`src/rtl/lsu_pkg.sv`:
```
// Shared LSU definitions: LStype codes, FSM states, byte-enable patterns.
// Alignment rules live here so the decoder and LSU agree on them.
package lsu_pkg;

    localparam logic [2:0] LS_W     = 3'b000;
    localparam logic [2:0] LS_H     = 3'b001;
    localparam logic [2:0] LS_HU_SB = 3'b010;
    localparam logic [2:0] LS_B     = 3'b011;
    localparam logic [2:0] LS_BU    = 3'b100;

    localparam logic [3:0] BE_NONE = 4'b0000;
    localparam logic [3:0] BE_ALL  = 4'b1111;
    localparam logic [3:0] BE_LO_H = 4'b0011;
    localparam logic [3:0] BE_HI_H = 4'b1100;
    localparam logic [3:0] BE_B0   = 4'b0001;

    typedef enum logic [1:0] {
        S_IDLE = 2'd0,
        S_REQ  = 2'd1,
        S_RESP = 2'd2,
        S_ERR  = 2'd3
    } lsu_state_t;

    // LS_HU_SB means lhu for loads but sb for stores.
    function automatic logic lsu_misaligned(
        input logic       we,
        input logic [2:0] ty,
        input logic [1:0] off
    );
        logic bad;
        bad = (off != 2'b00);
        if (we) begin
            case (ty)
                LS_H:     bad = off[0];
                LS_HU_SB: bad = 1'b0;
                default:  bad = (off != 2'b00);
            endcase
        end else begin
            case (ty)
                LS_H, LS_HU_SB: bad = off[0];
                LS_B, LS_BU:    bad = 1'b0;
                default:        bad = (off != 2'b00);
            endcase
        end
        return bad;
    endfunction

endpackage

```
`src/rtl/lsu_mem_ctrl_if.sv`:
```
// Data-memory bus between the LSU (master) and the memory (slave).
// One request/acknowledge transaction per access.
interface lsu_mem_if #(
    parameter int AW = 32,
    parameter int DW = 32
);
    logic          mem_req;
    logic          mem_we;
    logic [3:0]    mem_be;
    logic [AW-1:0] mem_addr;
    logic [DW-1:0] mem_wdata;
    logic [DW-1:0] mem_rdata;
    logic          mem_ack;

    modport master (
        output mem_req, mem_we, mem_be, mem_addr, mem_wdata,
        input  mem_rdata, mem_ack
    );

    modport slave (
        input  mem_req, mem_we, mem_be, mem_addr, mem_wdata,
        output mem_rdata, mem_ack
    );
endinterface

```
`src/rtl/lsu_lane_fmt.sv`:
```
// Byte-lane steering: store be/wdata replication and load
// extraction with sign/zero extension.
module lsu_lane_fmt
    import lsu_pkg::*;
(
    input  logic        we_i,
    input  logic [2:0]  lstype_i,
    input  logic [1:0]  off_i,
    input  logic [31:0] wdata_i,
    input  logic [31:0] rdata_i,
    output logic [3:0]  be_o,
    output logic [31:0] wdata_o,
    output logic [31:0] rdata_o
);
    logic [7:0]  b_sel;
    logic [15:0] h_sel;

    always_comb begin
        b_sel = rdata_i[7:0];
        case (off_i)
            2'd1:    b_sel = rdata_i[15:8];
            2'd2:    b_sel = rdata_i[23:16];
            2'd3:    b_sel = rdata_i[31:24];
            default: b_sel = rdata_i[7:0];
        endcase
        h_sel = off_i[1] ? rdata_i[31:16] : rdata_i[15:0];
    end

    always_comb begin
        be_o    = BE_ALL;
        wdata_o = wdata_i;
        rdata_o = rdata_i;
        if (we_i) begin
            case (lstype_i)
                LS_H: begin
                    be_o    = off_i[1] ? BE_HI_H : BE_LO_H;
                    wdata_o = {2{wdata_i[15:0]}};
                end
                LS_HU_SB: begin
                    be_o    = BE_B0 << off_i;
                    wdata_o = {4{wdata_i[7:0]}};
                end
                default: begin
                    be_o    = BE_ALL;
                    wdata_o = wdata_i;
                end
            endcase
        end else begin
            case (lstype_i)
                LS_H:     rdata_o = {{16{h_sel[15]}}, h_sel};
                LS_HU_SB: rdata_o = {16'h0000, h_sel};
                LS_B:     rdata_o = {{24{b_sel[7]}}, b_sel};
                LS_BU:    rdata_o = {24'h000000, b_sel};
                default:  rdata_o = rdata_i;
            endcase
        end
    end
endmodule

```
`src/rtl/lsu_mem_ctrl.sv`:
```
// Load/store unit FSM between the MEM stage and the data bus.
// Optional alignment trap: define LSU_ALIGN_CHECK_EN.
module lsu_mem_ctrl
    import lsu_pkg::*;
#(
    parameter int AW = 32,
    parameter int DW = 32
) (
    input  logic          clk,
    input  logic          rst_n,
    input  logic          lsu_valid,
    input  logic          MemWrite,
    input  logic [2:0]    LStype,
    input  logic [AW-1:0] lsu_addr,
    input  logic [DW-1:0] lsu_wdata,
    output logic [DW-1:0] lsu_rdata,
    output logic          lsu_done,
    output logic          lsu_busy,
    output logic          lsu_addr_err,
    lsu_mem_if.master     mem
);
    lsu_state_t    state_q;
    logic          req_q;
    logic          we_q;
    logic [3:0]    be_q;
    logic [AW-1:0] addr_q;
    logic [DW-1:0] wdata_q;
    logic [DW-1:0] rdata_q;
    logic          done_q;
    logic          busy_q;
    logic [2:0]    ls_q;
    logic [1:0]    off_q;

    logic          idle;
    logic          fmt_we;
    logic [2:0]    fmt_ty;
    logic [1:0]    fmt_off;
    logic [3:0]    fmt_be;
    logic [DW-1:0] fmt_wdata;
    logic [DW-1:0] fmt_rdata;

    // Store side is used at acceptance, load side on the ack edge.
    assign idle    = (state_q == S_IDLE);
    assign fmt_we  = idle ? MemWrite       : we_q;
    assign fmt_ty  = idle ? LStype         : ls_q;
    assign fmt_off = idle ? lsu_addr[1:0]  : off_q;

    lsu_lane_fmt u_fmt (
        .we_i     (fmt_we),
        .lstype_i (fmt_ty),
        .off_i    (fmt_off),
        .wdata_i  (lsu_wdata),
        .rdata_i  (mem.mem_rdata),
        .be_o     (fmt_be),
        .wdata_o  (fmt_wdata),
        .rdata_o  (fmt_rdata)
    );

`ifdef LSU_ALIGN_CHECK_EN
    logic err_q;
    logic misaligned_d;
    assign misaligned_d = lsu_misaligned(MemWrite, LStype, lsu_addr[1:0]);
`endif

    always_ff @(posedge clk or negedge rst_n) begin
        if (!rst_n) begin
            state_q <= S_IDLE;
            req_q   <= 1'b0;
            we_q    <= 1'b0;
            be_q    <= BE_NONE;
            addr_q  <= '0;
            wdata_q <= '0;
            rdata_q <= '0;
            done_q  <= 1'b0;
            busy_q  <= 1'b0;
            ls_q    <= LS_W;
            off_q   <= 2'b00;
`ifdef LSU_ALIGN_CHECK_EN
            err_q   <= 1'b0;
`endif
        end else begin
            unique case (state_q)
                S_IDLE: begin
                    if (lsu_valid) begin
                        ls_q   <= LStype;
                        off_q  <= lsu_addr[1:0];
                        busy_q <= 1'b1;
`ifdef LSU_ALIGN_CHECK_EN
                        if (misaligned_d) begin
                            state_q <= S_ERR;
                            done_q  <= 1'b1;
                            err_q   <= 1'b1;
                        end else
`endif
                        begin
                            state_q <= S_REQ;
                            req_q   <= 1'b1;
                            we_q    <= MemWrite;
                            be_q    <= fmt_be;
                            addr_q  <= {lsu_addr[AW-1:2], 2'b00};
                            wdata_q <= fmt_wdata;
                        end
                    end
                end
                S_REQ: begin
                    if (mem.mem_ack) begin
                        state_q <= S_RESP;
                        req_q   <= 1'b0;
                        done_q  <= 1'b1;
                        rdata_q <= we_q ? '0 : fmt_rdata;
                    end
                end
                S_RESP: begin
                    state_q <= S_IDLE;
                    done_q  <= 1'b0;
                    busy_q  <= 1'b0;
                end
`ifdef LSU_ALIGN_CHECK_EN
                S_ERR: begin
                    state_q <= S_IDLE;
                    done_q  <= 1'b0;
                    err_q   <= 1'b0;
                    busy_q  <= 1'b0;
                end
`endif
                default: begin
                    state_q <= S_IDLE;
                    req_q   <= 1'b0;
                    done_q  <= 1'b0;
                    busy_q  <= 1'b0;
                end
            endcase
        end
    end

    assign mem.mem_req   = req_q;
    assign mem.mem_we    = we_q;
    assign mem.mem_be    = be_q;
    assign mem.mem_addr  = addr_q;
    assign mem.mem_wdata = wdata_q;

    assign lsu_rdata = rdata_q;
    assign lsu_done  = done_q;
    assign lsu_busy  = busy_q;
`ifdef LSU_ALIGN_CHECK_EN
    assign lsu_addr_err = err_q;
`else
    assign lsu_addr_err = 1'b0;
`endif
endmodule

```
`src/flat_wrapper.sv`:
```
// flat-port wrapper written by rule: the top's interface ports become plain ports
module lsu_mem_ctrl_flat import lsu_pkg::*;
#(
    parameter int AW = 32,
    parameter int DW = 32
)
  (clk, rst_n, lsu_valid, MemWrite, LStype, lsu_addr, lsu_wdata, lsu_rdata, lsu_done, lsu_busy, lsu_addr_err, mem_mem_req, mem_mem_we, mem_mem_be, mem_mem_addr, mem_mem_wdata, mem_mem_rdata, mem_mem_ack);
  lsu_mem_if #(.AW(AW), .DW(DW)) mem_i ();
  input  logic clk;
  input  logic rst_n;
  input  logic lsu_valid;
  input  logic MemWrite;
  input  logic [2:0] LStype;
  input  logic [AW-1:0] lsu_addr;
  input  logic [DW-1:0] lsu_wdata;
  output logic [DW-1:0] lsu_rdata;
  output logic lsu_done;
  output logic lsu_busy;
  output logic lsu_addr_err;
  output wire logic [$bits(mem_i.mem_req)-1:0] mem_mem_req;
  output wire logic [$bits(mem_i.mem_we)-1:0] mem_mem_we;
  output wire logic [$bits(mem_i.mem_be)-1:0] mem_mem_be;
  output wire logic [$bits(mem_i.mem_addr)-1:0] mem_mem_addr;
  output wire logic [$bits(mem_i.mem_wdata)-1:0] mem_mem_wdata;
  input wire logic [$bits(mem_i.mem_rdata)-1:0] mem_mem_rdata;
  input wire logic [$bits(mem_i.mem_ack)-1:0] mem_mem_ack;
  assign mem_mem_req = mem_i.mem_req;
  assign mem_mem_we = mem_i.mem_we;
  assign mem_mem_be = mem_i.mem_be;
  assign mem_mem_addr = mem_i.mem_addr;
  assign mem_mem_wdata = mem_i.mem_wdata;
  assign mem_i.mem_rdata = mem_mem_rdata;
  assign mem_i.mem_ack = mem_mem_ack;
  lsu_mem_ctrl #(.AW(AW), .DW(DW)) u_core (.clk(clk), .rst_n(rst_n), .lsu_valid(lsu_valid), .MemWrite(MemWrite), .LStype(LStype), .lsu_addr(lsu_addr), .lsu_wdata(lsu_wdata), .lsu_rdata(lsu_rdata), .lsu_done(lsu_done), .lsu_busy(lsu_busy), .lsu_addr_err(lsu_addr_err), .mem(mem_i));
endmodule
```
`config.mk`:
```
export PLATFORM = ihp-sg13g2
export DESIGN_NAME = lsu_mem_ctrl_flat
export DESIGN_NICKNAME = d
export VERILOG_FILES = /design/src/rtl/lsu_pkg.sv /design/src/rtl/lsu_mem_ctrl_if.sv /design/src/rtl/lsu_lane_fmt.sv /design/src/rtl/lsu_mem_ctrl.sv /design/src/flat_wrapper.sv
export SDC_FILE = /design/constraint.sdc
export NUM_CORES = 1
export LEC_CHECK = 0
export BUFFER_PORTS_ARGS = -buffer_cell sg13g2_buf_2
export CORE_UTILIZATION = 45
export DETAILED_ROUTE_END_ITERATION = 7
export PLACE_DENSITY = 0.74
export SYNTH_ARGS = -nofsm -noshare
export SYNTH_HDL_FRONTEND = slang
export SYNTH_SLANG_ARGS = --single-unit
```
`constraint.sdc`:
```
create_clock -name clk -period 1.6 [get_ports clk]
set_clock_uncertainty 0.1 [all_clocks]
set_input_delay 0.32 -clock clk [delete_from_list [all_inputs] [get_ports clk]]
set_output_delay 0.32 -clock clk [all_outputs]
set_load 0.03 [all_outputs]
```
`ihp-sg13g2_excerpts/config.mk`:
```
# From ihp-sg13g2/config.mk (excerpt)
# A value set with ?= is a default, which the design's own settings replace.
export DONT_USE_CELLS += \
sg13g2_lgcp_1 \
sg13g2_sighold \
sg13g2_slgcp_1 \
sg13g2_dfrbp_2
export IO_PLACER_V ?= Metal2
export IO_PLACER_H ?= Metal3
export CORE_MARGIN ?= 17.5
export PLACE_DENSITY ?= 0.65
export MIN_ROUTING_LAYER    ?= Metal2
export MAX_ROUTING_LAYER    ?= Metal5
```
`ihp-sg13g2_excerpts/tech.lef`:
```
# From ihp-sg13g2/lef/sg13g2_tech.lef (excerpt)
LAYER Metal2
  TYPE ROUTING ;
  DIRECTION VERTICAL ;
  PITCH 0.48 ;
  WIDTH 0.20 ;
END Metal2
LAYER Metal3
  TYPE ROUTING ;
  DIRECTION HORIZONTAL ;
  PITCH 0.42 ;
  WIDTH 0.20 ;
END Metal3
LAYER Metal4
  TYPE ROUTING ;
  DIRECTION VERTICAL ;
  PITCH 0.48 ;
  WIDTH 0.20 ;
END Metal4
LAYER Metal5
  TYPE ROUTING ;
  DIRECTION HORIZONTAL ;
  PITCH 0.42 ;
  WIDTH 0.20 ;
END Metal5
# From ihp-sg13g2/lef/sg13g2_stdcell.lef (excerpt)
SITE CoreSite
  CLASS CORE ;
  SIZE 0.48 BY 3.78 ;
END CoreSite
```
`ihp-sg13g2_excerpts/setRC.tcl`:
```
# From ihp-sg13g2/setRC.tcl (excerpt)
# kohm/um and pF/um, for estimates until the routed wires are extracted.
set_layer_rc -layer Metal2 -resistance 2.53519E-03 -capacitance 1.69121E-04
set_layer_rc -layer Metal3 -resistance 1.54329E-03 -capacitance 1.82832E-04
set_layer_rc -layer Metal4 -resistance 6.31424E-04 -capacitance 1.66454E-04
set_layer_rc -layer Metal5 -resistance 6.84051E-04 -capacitance 8.57431E-05
set_wire_rc -signal -resistance 2.07259E-03 -capacitance 1.73072E-04
set_wire_rc -clock -resistance 2.48603E-03 -capacitance 1.44812E-04
```
`ihp-sg13g2_excerpts/cells.lib`:
```
/* Excerpt of the cell library that the flow read, with its values unchanged. Cells: for some kinds
   of gate, the type with the most total area after synthesis (run 1). It also covers part of the
   worst setup path after synthesis (run 1). Delay tables are given for some arcs of that path. Of
   an arc's conditions, only those that set its delay on the path are kept. The other tables are
   samples, cut to their first index points. Everything else is left out. */
/* ihp-sg13g2/lib/sg13g2_stdcell_typ_1p20V_25C.lib */
library (sg13g2_stdcell_typ_1p20V_25C) {
  delay_model : table_lookup;
  capacitive_load_unit (1,pf);
  leakage_power_unit : "1pW";
  time_unit : "1ns";
  voltage_unit : "1V";
  input_threshold_pct_fall : 50;
  input_threshold_pct_rise : 50;
  nom_temperature : 25;
  nom_voltage : 1.2;
  output_threshold_pct_fall : 50;
  output_threshold_pct_rise : 50;
  slew_lower_threshold_pct_fall : 20;
  slew_lower_threshold_pct_rise : 20;
  slew_upper_threshold_pct_fall : 80;
  slew_upper_threshold_pct_rise : 80;
  operating_conditions (sg13g2_stdcell_typ_1p20V_25C) {
    process : 1;
    temperature : 25;
    voltage : 1.2;
  }
  power_lut_template (POWER_7x7ds1) {
    variable_1 : input_transition_time;
    variable_2 : total_output_net_capacitance;
  }
  lu_table_template (TIMING_DELAY_7x7ds1) {
    variable_1 : input_net_transition;
    variable_2 : total_output_net_capacitance;
  }
  power_lut_template (passive_POWER_7x1ds1) {
    variable_1 : input_transition_time;
  }
  cell (sg13g2_a22oi_1) {
    area : 10.8486;
    cell_leakage_power : 138.865;
    pin (Y) {
      direction : "output";
      function : "!((A1*A2)+(B1*B2))";
    }
    pin (A1) {
      direction : "input";
      capacitance : 0.00310361;
    }
    pin (A2) {
      direction : "input";
      capacitance : 0.00309569;
    }
    pin (B1) {
      direction : "input";
      capacitance : 0.00303787;
    }
    pin (B2) {
      direction : "input";
      capacitance : 0.00301539;
    }
  }
  cell (sg13g2_dfrbpq_1) {
    area : 48.9888;
    cell_leakage_power : 510.516;
    pin (Q) {
      direction : "output";
      function : "IQ";
    }
    pin (CLK) {
      direction : "input";
      capacitance : 0.00276968;
      internal_power () {
        rise_power (passive_POWER_7x1ds1) {
          index_1 ("0.0186, 0.0966, 0.174");
          values ( \
            "0.0110468, 0.0106605, 0.0106869" \
          );
        }
      }
    }
    pin (D) {
      direction : "input";
      capacitance : 0.00141962;
    }
    pin (RESET_B) {
      direction : "input";
      capacitance : 0.00508666;
    }
    ff (IQ,IQN) {
      clear : "RESET_B'";
      clocked_on : "CLK";
      next_state : "D";
    }
  }
  cell (sg13g2_mux2_1) {
    area : 18.144;
    cell_leakage_power : 246.339;
    pin (X) {
      direction : "output";
      function : "(!S*A0)+(S*A1)";
      timing () {
        related_pin : "S";
        timing_sense : negative_unate;
        timing_type : combinational;
        when : "(A0 * !A1)";
        cell_fall (TIMING_DELAY_7x7ds1) {
          index_1 ("0.0186, 0.0966, 0.174, 0.3294, 0.6408, 1.263, 2.5074");
          index_2 ("0.001, 0.0234, 0.039, 0.0648, 0.108, 0.18, 0.3");
          values ( \
            "0.138607, 0.204684, 0.240811, 0.299048, 0.395457, 0.555442, 0.821987", \
            "0.171992, 0.237997, 0.274246, 0.332492, 0.428918, 0.58914, 0.855724", \
            "0.193266, 0.259153, 0.295551, 0.353757, 0.450214, 0.610351, 0.876965", \
            "0.223782, 0.289763, 0.326061, 0.384371, 0.480781, 0.640974, 0.90745", \
            "0.268417, 0.334422, 0.370815, 0.429111, 0.525507, 0.685743, 0.952196", \
            "0.330238, 0.396961, 0.433315, 0.491585, 0.588106, 0.748273, 1.01484", \
            "0.412935, 0.481315, 0.517845, 0.576458, 0.672935, 0.833431, 1.0999" \
          );
        }
      }
      internal_power () {
        related_pin : "S";
        rise_power (POWER_7x7ds1) {
          index_1 ("0.0186, 0.0966");
          index_2 ("0.001, 0.0234, 0.039");
          values ( \
            "0.00907677, 0.00945737, 0.00948487", \
            "0.00898543, 0.00934673, 0.00940513" \
          );
        }
      }
    }
    pin (A0) {
      direction : "input";
      capacitance : 0.00278055;
    }
    pin (A1) {
      direction : "input";
      capacitance : 0.00288461;
    }
    pin (S) {
      direction : "input";
      capacitance : 0.00505031;
    }
  }
  cell (sg13g2_or2_1) {
    area : 9.072;
    pin (X) {
      direction : "output";
      function : "(A+B)";
      timing () {
        related_pin : "A";
        timing_sense : positive_unate;
        timing_type : combinational;
        cell_fall (TIMING_DELAY_7x7ds1) {
          index_1 ("0.0186, 0.0966, 0.174, 0.3294, 0.6408, 1.263, 2.5074");
          index_2 ("0.001, 0.0234, 0.039, 0.0648, 0.108, 0.18, 0.3");
          values ( \
            "0.0927283, 0.157376, 0.193404, 0.251186, 0.347438, 0.507274, 0.773598", \
            "0.122088, 0.187558, 0.223618, 0.281505, 0.377676, 0.537585, 0.803749", \
            "0.142595, 0.209748, 0.246085, 0.304107, 0.400403, 0.56034, 0.826462", \
            "0.172335, 0.242905, 0.279786, 0.338107, 0.434607, 0.594686, 0.861024", \
            "0.213307, 0.291009, 0.328787, 0.387454, 0.484162, 0.64445, 0.910705", \
            "0.26711, 0.357022, 0.396859, 0.456482, 0.553222, 0.713341, 0.979829", \
            "0.336375, 0.446058, 0.490839, 0.553883, 0.653295, 0.813734, 1.08136" \
          );
        }
      }
    }
    pin (A) {
      direction : "input";
      capacitance : 0.00246875;
    }
    pin (B) {
      direction : "input";
      capacitance : 0.00229712;
    }
  }
}
```
# The excerpt's cells in the synthesized netlist (run 1)
# synth_cells_by_type
lib_cell	n	total_area_um2
dfrbpq_1	109	5339.8
mux2_1	59	1070.5
a22oi_1	38	412.2
or2_1	1	9.1
types not in the excerpt (26)	263	2458.5
total	470	9290.1

# Slew, load and delay along the worst setup path after synthesis (run 1)
# No wires, ideal clock.
# synth_path_start
path_type	reg2reg
launch_clk_at_ns	0.0000
# synth_path_arcs
lib_cell	arc	edge_in_out	input_transition_ns	load_cap_pF	cell_delay_ns
dfrbpq_1	CLK -> Q	rise -> fall	0.0000	0.0084	0.1635
buf_8	A -> X	fall -> fall	0.0358	0.0236	0.0792
or2_1	A -> X	fall -> fall	0.0250	0.0036	0.1025
buf_4	A -> X	fall -> fall	0.0304	0.0237	0.0839
mux2_1	S -> X	fall -> rise	0.0332	0.0039	0.1306
buf_4	A -> X	rise -> rise	0.0374	0.0247	0.1003
mux2_1	S -> X	rise -> fall	0.0423	0.0054	0.1616
and3_1	C -> X	fall -> fall	0.0432	0.0036	0.0879
buf_4	A -> X	fall -> fall	0.0246	0.0207	0.0790
a221oi_1	A2 -> Y	fall -> rise	0.0309	0.0033	0.1439
o21ai_1	B1 -> Y	rise -> fall	0.1108	0.0014	0.0556
# synth_capture
arrival_time_ns	1.1881
required_time_ns	1.3728
path_slack_ns	0.1847

==> results.tsv, run 1 <==
metric	value	unit
Critical Path Sink Type	flip-flop	
share of the yosys chip area belonging to registers	57.48	%
remaining routing DRC violations	0	
Chip Height	178.7	um
FILL cells	1013	
instance count of the mapped netlist	470	
overall fraction of global-route tracks in use	9.323	%
remaining antenna violation count after routing	0	
run status	finished with violations	
die extent in x	178.7	um
vias after detailed routing	4382	
area of the die	31930	um^2
Longest Clk Path Bufs	2	
number of failing setup endpoints in the final timing report	0	
aggregate global routing overflow	0	
global-route wire length before repair	33.54	mm
highest net fanout along the worst path	7	
Setup crit start kind	flip-flop	
count of antenna diodes in the layout	0	
post-synthesis to final-layout area growth	30.99	%
#FFs+latches synth	109	
Placed Instances	710	
vias in the first global route	4820	
number of buffers added by the clock tree synthesis step	17	
proportion of netlist area held by the largest area contributor	57.48	%
cell types with the largest area share after synthesis	sg13g2_dfrbpq_1 57%, sg13g2_mux2_1 12%, sg13g2_a22oi_1 4.4%, sg13g2_nand2_1 3.5%, sg13g2_nand3_1 3.0%	
clock network power share	18.4	%
Crit path buffers/inverters	1	
Clock Sinks	109	
Placed Instance Area	11380	um^2
Synth area leader	sg13g2_dfrbpq_1	
worst path arrival time	1.60	ns
tapcells inserted	0	
drt via density	5.986	
mean area per synthesized cell	19.77	um^2
standard-cell row count	37	
f_max	653.2	MHz
Net Sw Frac	29.85	%
final period utilization	95.69	%
worst-path cell chain	or2_1, buf_1, mux2_1, mux2_1, and3_1, a221oi_1, o21ai_1	
dpl hpwl	18.59	mm
CP delay by family, top	multiplexers	
Synth Flop Type	sg13g2_dfrbpq_1	
critical path's slowest cell	sg13g2_dfrbpq_1	
setup repair after global routing missed its margin	true	
clock tree from TritonCTS	done	
setup tns final	0	ns
Switching Power	3.683	mW
number of port buffers	205	
First-pass DRT Iterations	5	
relative slew slack	87.58	%
class of the tightest hold or removal check	input pin to flip-flop	
weighted congestion at the end of routability-driven global placement	0.5954	
Core Util, Final	60.84	%
classification of the worst setup path	flip-flop to flip-flop	
cell seen most often among critical-path stages	sg13g2_mux2_1	
drt initial violations	157	
internal power	8.656	mW
area of the core region	20010	um^2
violated checks	max-fanout violations	
sequential fraction of design power	47.5	%
PD cells	1014	nW/um^2
Synth Cell Area	9292	um^2
finished layout cell area	12170	um^2
I/O pins	209	
pin count of the biggest net entering global routing	17	
Layout Nets	835	
clock input transition at the sequential cells of the worst setup and hold paths	0.03	ns
H-tree Lvls	4	
critical path required time	1.67	ns
share of cells above drive strength 1	34.70	%
Fin Hold WS	0.1045	ns
number of pins with negative max-slew slack in the final report	0	
drt wl/cell	30.67	um
Max stage delay on crit path	0.23	ns
Initial Utilization	46.44	%
number of library cell types mapped by synthesis	30	
Worst Tran Pin Value	0.3114	ns
pins over their fanout limit	1	
clock latency of the later-clocked register in the worst-skew pair	0.29	ns
Final Instance Count excl. Fillers	732	
Yosys warning total	1	
max-cap violations	0	
cell at the root of the clock tree	sg13g2_buf_8	
Final Critical Period	1.531	ns
Static Leak	585.6	nW
maximum ir drop on the vdd rail	12.09	mV
total count of hold-check failures in the final report	0	
Post-Route WL	22.45	mm
share of total power in combinational logic	34.1	%
antenna violations before repair	0	
-- final timing paths --
kind | start | cells past startpoint | to | slack, ns
worst max-delay path | u_core.state_q[1] | 7 | u_core.lsu_rdata[1] | 0.07
max in group asynchronous | rst_n | 3 | u_core.mem.mem_addr[31] | 0.76
worst max register to register | u_core.state_q[1] | 7 | u_core.lsu_rdata[1] | 0.07
worst min register to register | u_core.mem.mem_wdata[18] | 2 | u_core.mem.mem_wdata[18] | 0.19
worst min-delay path | mem_mem_rdata[6] | 3 | u_core.lsu_rdata[6] | 0.10
min in group asynchronous | rst_n | 2 | u_core.lsu_rdata[22] | 0.26
-- final cells by class --
class                   instances  area [um^2]  area share, %
inverters                      18        97.98         0.8050
repair buffers                280         2498          20.53
clock inverters                 3        16.33         0.1342
multi-input cells             302         3447          28.32
clock buffers                  17        749.3          6.157
flip-flops and latches        109         5340          43.87
tie cells                       3        21.77         0.1789
-- state kept, by name, indices dropped and copies added, names as in the netlist --
signal and flops:
u_core.state_q 2, u_core.off_q 2, u_core.mem.mem_be 4, u_core.lsu_rdata 32
u_core.mem.mem_wdata 32, u_core.lsu_done 1, u_core.mem.mem_we 1, u_core.mem.mem_addr 30
u_core.lsu_busy 1, u_core.ls_q 3, u_core.mem.mem_req 1
-- cells in the mapped netlist (all sizes together), types with 2 or more instances --
library cell / n
dfrbpq: 109
mux2: 59
nand2: 54
buf: 40
a22oi: 38
nand3: 31
o21ai: 19
inv: 18
nor2: 18
nand3b: 17
a21oi: 14
nor2b: 14
and2: 11
a221oi: 8
a21o: 6
nand2b: 4
nand4: 2
xnor2: 2
-- through the flow --
step           setup slack [ns]  power (mW)
2_1_floorplan            0.1847       8.563
4_1_cts                 0.04558       12.40
6_report                0.06900       12.34
3_3_place_gp             0.1123       10.01
5_1_grt               -0.001563       12.89
3_5_place_dp            0.04118       10.11
-- metal layers --
layer / part of all wire, % / wire length (um) / GRT usage (%)
Metal5: 0.022 / 5 / 0
Metal2: 49 / 11080 / 22.21
Metal4: 3.1 / 700 / 0.08488
Metal3: 48 / 10670 / 15.62
-- layout by cell type (no fill, tap or decap), types with 5 or more instances in the layout --
master	instances
sg13g2_buf_1	58
sg13g2_nand2_1	45
sg13g2_o21ai_1	19
sg13g2_a21oi_1	13
sg13g2_a221oi_1	8
sg13g2_nor2_1	15
sg13g2_dfrbpq_1	109
sg13g2_nor2b_1	14
sg13g2_buf_8	5
sg13g2_nand2_2	9
sg13g2_buf_2	217
sg13g2_nand3_1	31
sg13g2_and2_1	11
sg13g2_mux2_1	57
sg13g2_a22oi_1	38
sg13g2_nand3b_1	17
sg13g2_a21o_1	6
sg13g2_inv_1	21
sg13g2_buf_16	16
-- power by group through the flow --
stage               logic (mW)  registers [mW]  clock network, mW
floorplan                 1.74            6.82                  0
global placement          4.15            5.86                  0
detailed placement        4.22            5.89                  0
CTS                       4.23            5.87               2.30
global route              4.52            5.97               2.40
finish                    4.21            5.87               2.27
-- cell families after synthesis --
| kind of cell | synth area share, % |
|---|---|
| simple gates | 14.86 |
| flops | 57.48 |
| compound gates | 9.789 |
| mux | 11.93 |
| buf+inv | 5.390 |
| xor+xnor | 0.4687 |
| other cells | 0.07812 |
-- timing repair --
action                                  in CTS  in global routing
setup buffers                                0                  2
endpoints found under the setup margin       0                 26
resized for setup                            0                  5
hold buffers                                 0                  0
-- worst min-delay path, cell delays in order --
cell and delay (ns):
sg13g2_buf_2 0.06, sg13g2_inv_1 0.03, sg13g2_o21ai_1 0.05
Note: power is estimated with default switching activity, not from simulation.
==> run 2: changes to the inputs <==
--- a/config.mk
+++ b/config.mk
@@ -6,9 +6,10 @@
 export NUM_CORES = 1
 export LEC_CHECK = 0
 export BUFFER_PORTS_ARGS = -buffer_cell sg13g2_buf_2
-export CORE_UTILIZATION = 45
+export CAP_MARGIN = 20
+export CORE_UTILIZATION = 54
 export DETAILED_ROUTE_END_ITERATION = 7
-export PLACE_DENSITY = 0.74
+export PLACE_DENSITY = 0.87
 export SYNTH_ARGS = -nofsm -noshare
 export SYNTH_HDL_FRONTEND = slang
 export SYNTH_SLANG_ARGS = --single-unit
==> constraint.sdc (replaced) <==
create_clock -name clk -period 1.95 [get_ports clk]
set_clock_uncertainty 0.1 [all_clocks]
set_input_delay 0.39 -clock clk [delete_from_list [all_inputs] [get_ports clk]]
set_output_delay 0.39 -clock clk [all_outputs]
set_load 0.03 [all_outputs]
==> results.tsv, run 2 (same netlist as run 1, synthesis figures left out) <==
metric	value	unit	change
run status	finished with violations		unchanged
violated checks	max-fanout violations		unchanged
f_max	592.3	MHz	was 653.2 MHz
remaining antenna violation count after routing	0		unchanged
clock tree from TritonCTS	done		unchanged
vias after detailed routing	4364		was 4382
dpl hpwl	18.30	mm	was 18.59 mm
drt wl/cell	30.47	um	was 30.67 um
Switching Power	2.921	mW	was 3.683 mW
Net Sw Frac	31.30	%	was 29.85%
max-cap violations	0		unchanged
maximum ir drop on the vdd rail	8.238	mV	was 12.09 mV
worst reg-to-reg setup slack	0.26	ns	was 0.07 ns
final period utilization	86.58	%	was 95.69%
remaining routing DRC violations	0		unchanged
Final Critical Period	1.688	ns	was 1.531 ns
H-tree Lvls	4		unchanged
total count of hold-check failures in the final report	0		unchanged
share of total power in combinational logic	36.4	%	was 34.1%
worst path arrival time	1.80	ns	was 1.60 ns
share of cells above drive strength 1	32.96	%	was 34.70%
number of failing setup endpoints in the final timing report	0		unchanged
vias in the first global route	4594		was 4820
standard-cell row count	34		was 37
Placed Instances	696		was 710
Worst Tran Pin Value	0.3838	ns	was 0.3114 ns
antenna violations before repair	0		unchanged
Initial Utilization	55.37	%	was 46.44%
die extent in x	166.2	um	was 178.7 um
highest net fanout along the worst path	8		was 7
clock network power share	12.1	%	was 18.4%
# hold bufs at CTS	0		unchanged
number of instances resized during post-cts repair	0		unchanged
area of the die	27610	um^2	was 31930 um^2
Post-Route WL	21.82	mm	was 22.45 mm
number of pins with negative max-slew slack in the final report	0		unchanged
reg2reg path depth	7		unchanged
internal power	6.412	mW	was 8.656 mW
number of buffers added by the clock tree synthesis step	17		unchanged
I/O pins	209		unchanged
Static Leak	411.5	nW	was 585.6 nW
count of antenna diodes in the layout	0		unchanged
Post-CTS Setup Repair Bufs	0		unchanged
drt initial violations	254		was 157
overall fraction of global-route tracks in use	10.45	%	was 9.323%
cell at the root of the clock tree	sg13g2_buf_4		was sg13g2_buf_8
setup tns final	0	ns	unchanged
relative slew slack	84.69	%	was 87.58%
Setup crit start kind	flip-flop		unchanged
setup repair after global routing missed its margin	false		was true
hold path endpoint	u_core.lsu_rdata[3]		was u_core.lsu_rdata[6]
PD cells	804.5	nW/um^2	was 1014 nW/um^2
Hold Startpoint	mem_mem_rdata[3]		was mem_mem_rdata[6]
class of the tightest hold or removal check	input pin to flip-flop		unchanged
clock latency of the later-clocked register in the worst-skew pair	0.33	ns	was 0.29 ns
First-pass DRT Iterations	4		was 5
Chip Height	166.2	um	was 178.7 um
Longest Clk Path Bufs	2		unchanged
clock input transition at the sequential cells of the worst setup and hold paths	0.04	ns	was 0.03 ns
pins over their fanout limit	1		unchanged
Clock Sinks	109		unchanged
leading cell type in the layout, fill and taps excluded	sg13g2_buf_2		unchanged
area of the core region	16780	um^2	was 20010 um^2
classification of the worst setup path	flip-flop to flip-flop		unchanged
drt via density	6.095		was 5.986
pin count of the biggest net entering global routing	17		unchanged
Worst R2R Start	u_core.state_q[0]		was u_core.state_q[1]
most frequent cells in the layout	206 x sg13g2_buf_2, 109 x sg13g2_dfrbpq_1, 59 x sg13g2_mux2_1		was 217 x sg13g2_buf_2, 109 x sg13g2_dfrbpq_1, 58 x sg13g2_buf_1
number of port buffers	205		unchanged
aggregate global routing overflow	0		unchanged
weighted congestion at the end of routability-driven global placement	0.6109		was 0.5954
cell count of the worst hold path	3		unchanged
critical path required time	2.06	ns	was 1.67 ns
global-route wire length before repair	33.11	mm	was 33.54 mm
Final Instance Count excl. Fillers	716		was 732
Layout Nets	819		was 835
post-synthesis to final-layout area growth	24.86	%	was 30.99%
Critical Path Sink Type	flip-flop		unchanged
sequential fraction of design power	51.5	%	was 47.5%
tapcells inserted	0		unchanged
endpoint of the most critical register-to-register path	u_core.lsu_rdata[30]		was u_core.lsu_rdata[1]
## run 2: metal layers
| layer | vias up | wire length, um | GRT usage (%) |
|---|---|---|---|
| Metal5 | - | 0 | 0 |
| Metal4 | 0 | 541 | 0.1150 |
| Metal3 | 97 | 10210 | 17.12 |
| Metal2 | 2049 | 11070 | 25.53 |
| Metal1 | 2218 | - | - |
## run 2: worst max-delay path by stage
stage	cells past startpoint	startpoint	slack (ns)	to
after floorplan	10	u_core.state_q[0]	0.53	u_core.lsu_rdata[0]
after global placement	8	LStype[0]	0.32	u_core.mem.mem_wdata[24]
after detailed placement	8	LStype[0]	0.26	u_core.mem.mem_wdata[27]
after CTS	7	u_core.state_q[0]	0.29	u_core.lsu_rdata[30]
after global routing	7	u_core.state_q[0]	0.18	u_core.lsu_rdata[30]
final	7	u_core.state_q[0]	0.26	u_core.lsu_rdata[30]
## run 2: worst max-delay path, cell delays in order, from the launching register on
cell	delay (ns)
sg13g2_dfrbpq_1	0.23
sg13g2_nor2_2	0.17
sg13g2_mux2_1	0.29
sg13g2_nand2b_1	0.13
sg13g2_mux2_1	0.15
sg13g2_nand3_1	0.20
sg13g2_buf_1	0.23
sg13g2_nand2_1	0.06
## run 2: area by class of cell
cell class,instances,area [um^2]
inverter,18,97.98
clock inverter,3,16.33
fill,766,5178
tie,3,21.77
sequential,109,5340
clock buffer,17,391.9
timing repair buffer,264,2290
multi-input combinational,302,3444
## run 2: metrics by stage
step	utilization [%]	setup WS (ns)	total power [mW]	hold WS, ns	area (um^2)
4_1_cts	69.14	0.2907	9.358	0.1179	11600
3_5_place_dp	66.71	0.2616	8.226	0.1824	11190
5_1_grt	69.14	0.1781	9.719	0.1065	11600
6_report	69.14	0.2616	9.333	0.1359	11600
3_3_place_gp	66.71	0.3191	8.110	0.1727	11190
2_1_floorplan	-	0.5347	7.026	0.1866	9306
## run 2: power by group through the flow
| stage | sequential (mW) | clock [mW] | combinational (mW) |
|---|---|---|---|
| after floorplan | 5.60 | 0 | 1.43 |
| after global placement | 4.81 | 0 | 3.30 |
| after detailed placement | 4.84 | 0 | 3.39 |
| after CTS | 4.81 | 1.15 | 3.40 |
| after global routing | 4.89 | 1.22 | 3.61 |
| final | 4.81 | 1.13 | 3.39 |
==> run 3: changes to the inputs <==
--- a/config.mk
+++ b/config.mk
@@ -10,6 +10,7 @@
 export CORE_UTILIZATION = 54
 export DETAILED_ROUTE_END_ITERATION = 7
 export PLACE_DENSITY = 0.87
+export RECOVER_POWER = 25
 export SYNTH_ARGS = -nofsm -noshare
 export SYNTH_HDL_FRONTEND = slang
 export SYNTH_SLANG_ARGS = --single-unit
==> results.tsv, run 3 (same netlist as run 1, synthesis figures left out) <==
metric	value	unit	change
run status	finished with violations		unchanged
violated checks	max-fanout violations		unchanged
critical path required time	2.06	ns	about the same
number of port buffers	205		unchanged
First-pass DRT Iterations	4		unchanged
leading cell type in the layout, fill and taps excluded	sg13g2_buf_2		unchanged
antenna violations before repair	0		unchanged
Setup crit start kind	flip-flop		unchanged
Top Layer Used	Metal5		was Metal4
weighted congestion at the end of routability-driven global placement	0.6109		unchanged
worst path arrival time	1.79	ns	was 1.80 ns
area of the core region	16780	um^2	unchanged
number of failing setup endpoints in the final timing report	0		unchanged
routed length on Metal2	11.03	mm	was 11.07 mm
final period utilization	86.17	%	was 86.58%
clock latency of the later-clocked register in the worst-skew pair	0.33	ns	about the same
remaining antenna violation count after routing	0		unchanged
die extent in x	166.2	um	unchanged
Chip Height	166.2	um	unchanged
standard-cell row count	34		unchanged
overall power after layout	9.326	mW	was 9.333 mW
Layout Nets	819		unchanged
relative slew slack	84.73	%	was 84.69%
dpl hpwl	18.30	mm	unchanged
Core Util, Final	69.13	%	was 69.14%
max-cap violations	0		unchanged
drt wl/cell	30.45	um	was 30.47 um
worst reg-to-reg setup slack	0.27	ns	was 0.26 ns
tapcells inserted	0		unchanged
number of pins with negative max-slew slack in the final report	0		unchanged
Clock Sinks	109		unchanged
setup tns final	0	ns	unchanged
total count of hold-check failures in the final report	0		unchanged
class of the tightest hold or removal check	input pin to flip-flop		unchanged
remaining routing DRC violations	0		unchanged
PD cells	804.0	nW/um^2	was 804.5 nW/um^2
share of cells above drive strength 1	32.82	%	was 32.96%
cell at the root of the clock tree	sg13g2_buf_4		unchanged
H-tree Lvls	4		unchanged
global-route wire length before repair	33.11	mm	unchanged
Longest Clk Path Bufs	2		unchanged
highest net fanout along the worst path	8		unchanged
Post-Route WL	21.80	mm	was 21.82 mm
vias in the first global route	4594		unchanged
Post-CTS Setup Repair Bufs	0		unchanged
f_max	595.1	MHz	was 592.3 MHz
# hold bufs at CTS	0		unchanged
overall fraction of global-route tracks in use	10.45	%	unchanged
finished layout cell area	11600	um^2	about the same
count of antenna diodes in the layout	0		unchanged
number of instances resized during post-cts repair	0		unchanged
clock tree from TritonCTS	done		unchanged
post-synthesis to final-layout area growth	24.84	%	was 24.86%
Static Leak	411.4	nW	was 411.5 nW
pin count of the biggest net entering global routing	17		unchanged
most frequent cells in the layout	205 x sg13g2_buf_2, 109 x sg13g2_dfrbpq_1, 59 x sg13g2_mux2_1, 59 x sg13g2_buf_1, 45 x sg13g2_nand2_1		was 206 x sg13g2_buf_2, 109 x sg13g2_dfrbpq_1, 59 x sg13g2_mux2_1
area of the die	27610	um^2	unchanged
number of buffers added by the clock tree synthesis step	17		unchanged
vias after detailed routing	4353		was 4364
Initial Utilization	55.37	%	unchanged
routed length on Metal4	624	um	was 541 um
classification of the worst setup path	flip-flop to flip-flop		unchanged
drt initial violations	238		was 254
Final Critical Period	1.680	ns	was 1.688 ns
pins over their fanout limit	1		unchanged
wire length on Metal3	10.13	mm	was 10.21 mm
Placed Instance Area	11190	um^2	unchanged
Critical Path Sink Type	flip-flop		unchanged
drt via density	6.080		was 6.095
clock input transition at the sequential cells of the worst setup and hold paths	0.04	ns	about the same
setup repair after global routing missed its margin	false		unchanged
aggregate global routing overflow	0		unchanged
I/O pins	209		unchanged
Worst Tran Pin Value	0.3828	ns	was 0.3838 ns
maximum ir drop on the vdd rail	8.231	mV	was 8.238 mV
[run 3: worst max-delay path, cell delays in order, from the launching register on]
cell and delay [ns]:
sg13g2_dfrbpq_1 0.23, sg13g2_nor2_2 0.17, sg13g2_mux2_1 0.29, sg13g2_nand2b_1 0.13
sg13g2_mux2_1 0.15, sg13g2_nand3_1 0.20, sg13g2_buf_1 0.23, sg13g2_nand2_1 0.06
[run 3: cell type report]
cell class,count,area (um^2)
flip-flops and latches,109,5340
tie cells,3,21.77
clock inverters,3,16.33
inverters,18,97.98
fillers,767,5180
repair buffers,264,2288
multi-input cells,302,3444
clock buffers,17,391.9
[run 3: per-layer routing]
layer	GRT usage, %	vias up
Metal1	-	2219
Metal2	25.53	2030
Metal3	17.12	102
Metal4	0.1150	2
Metal5	0	-
[run 3: per-stage QoR]
step                      worst slack, ns  hold slack (ns)  std cells
after CTS                          0.2907           0.1179        716
final                              0.2696           0.1390        716
after detailed placement           0.2616           0.1824        696
after global placement             0.3191           0.1727        696
after global routing               0.1781           0.1065        716
after floorplan                    0.5347           0.1866        472
[run 3: power by group]
group | switching, mW | internal, mW | total, mW
Sequential | 0.395 | 4.41 | 4.81
Clock | 0.502 | 0.623 | 1.13
Combinational | 2.02 | 1.37 | 3.39
Total | 2.91 | 6.41 | 9.33
[run 3: final timing paths]
path	depth (start not counted)	end	startpoint
hold reg to reg	2	u_core.mem.mem_wdata[18]	u_core.mem.mem_wdata[18]
min in group asynchronous	2	u_core.state_q[1]	rst_n
hold / removal	3	u_core.lsu_rdata[3]	mem_mem_rdata[3]
max in group asynchronous	3	u_core.mem.mem_wdata[0]	rst_n
setup reg to reg	7	u_core.lsu_rdata[30]	u_core.state_q[0]
setup / recovery	7	u_core.lsu_rdata[30]	u_core.state_q[0]
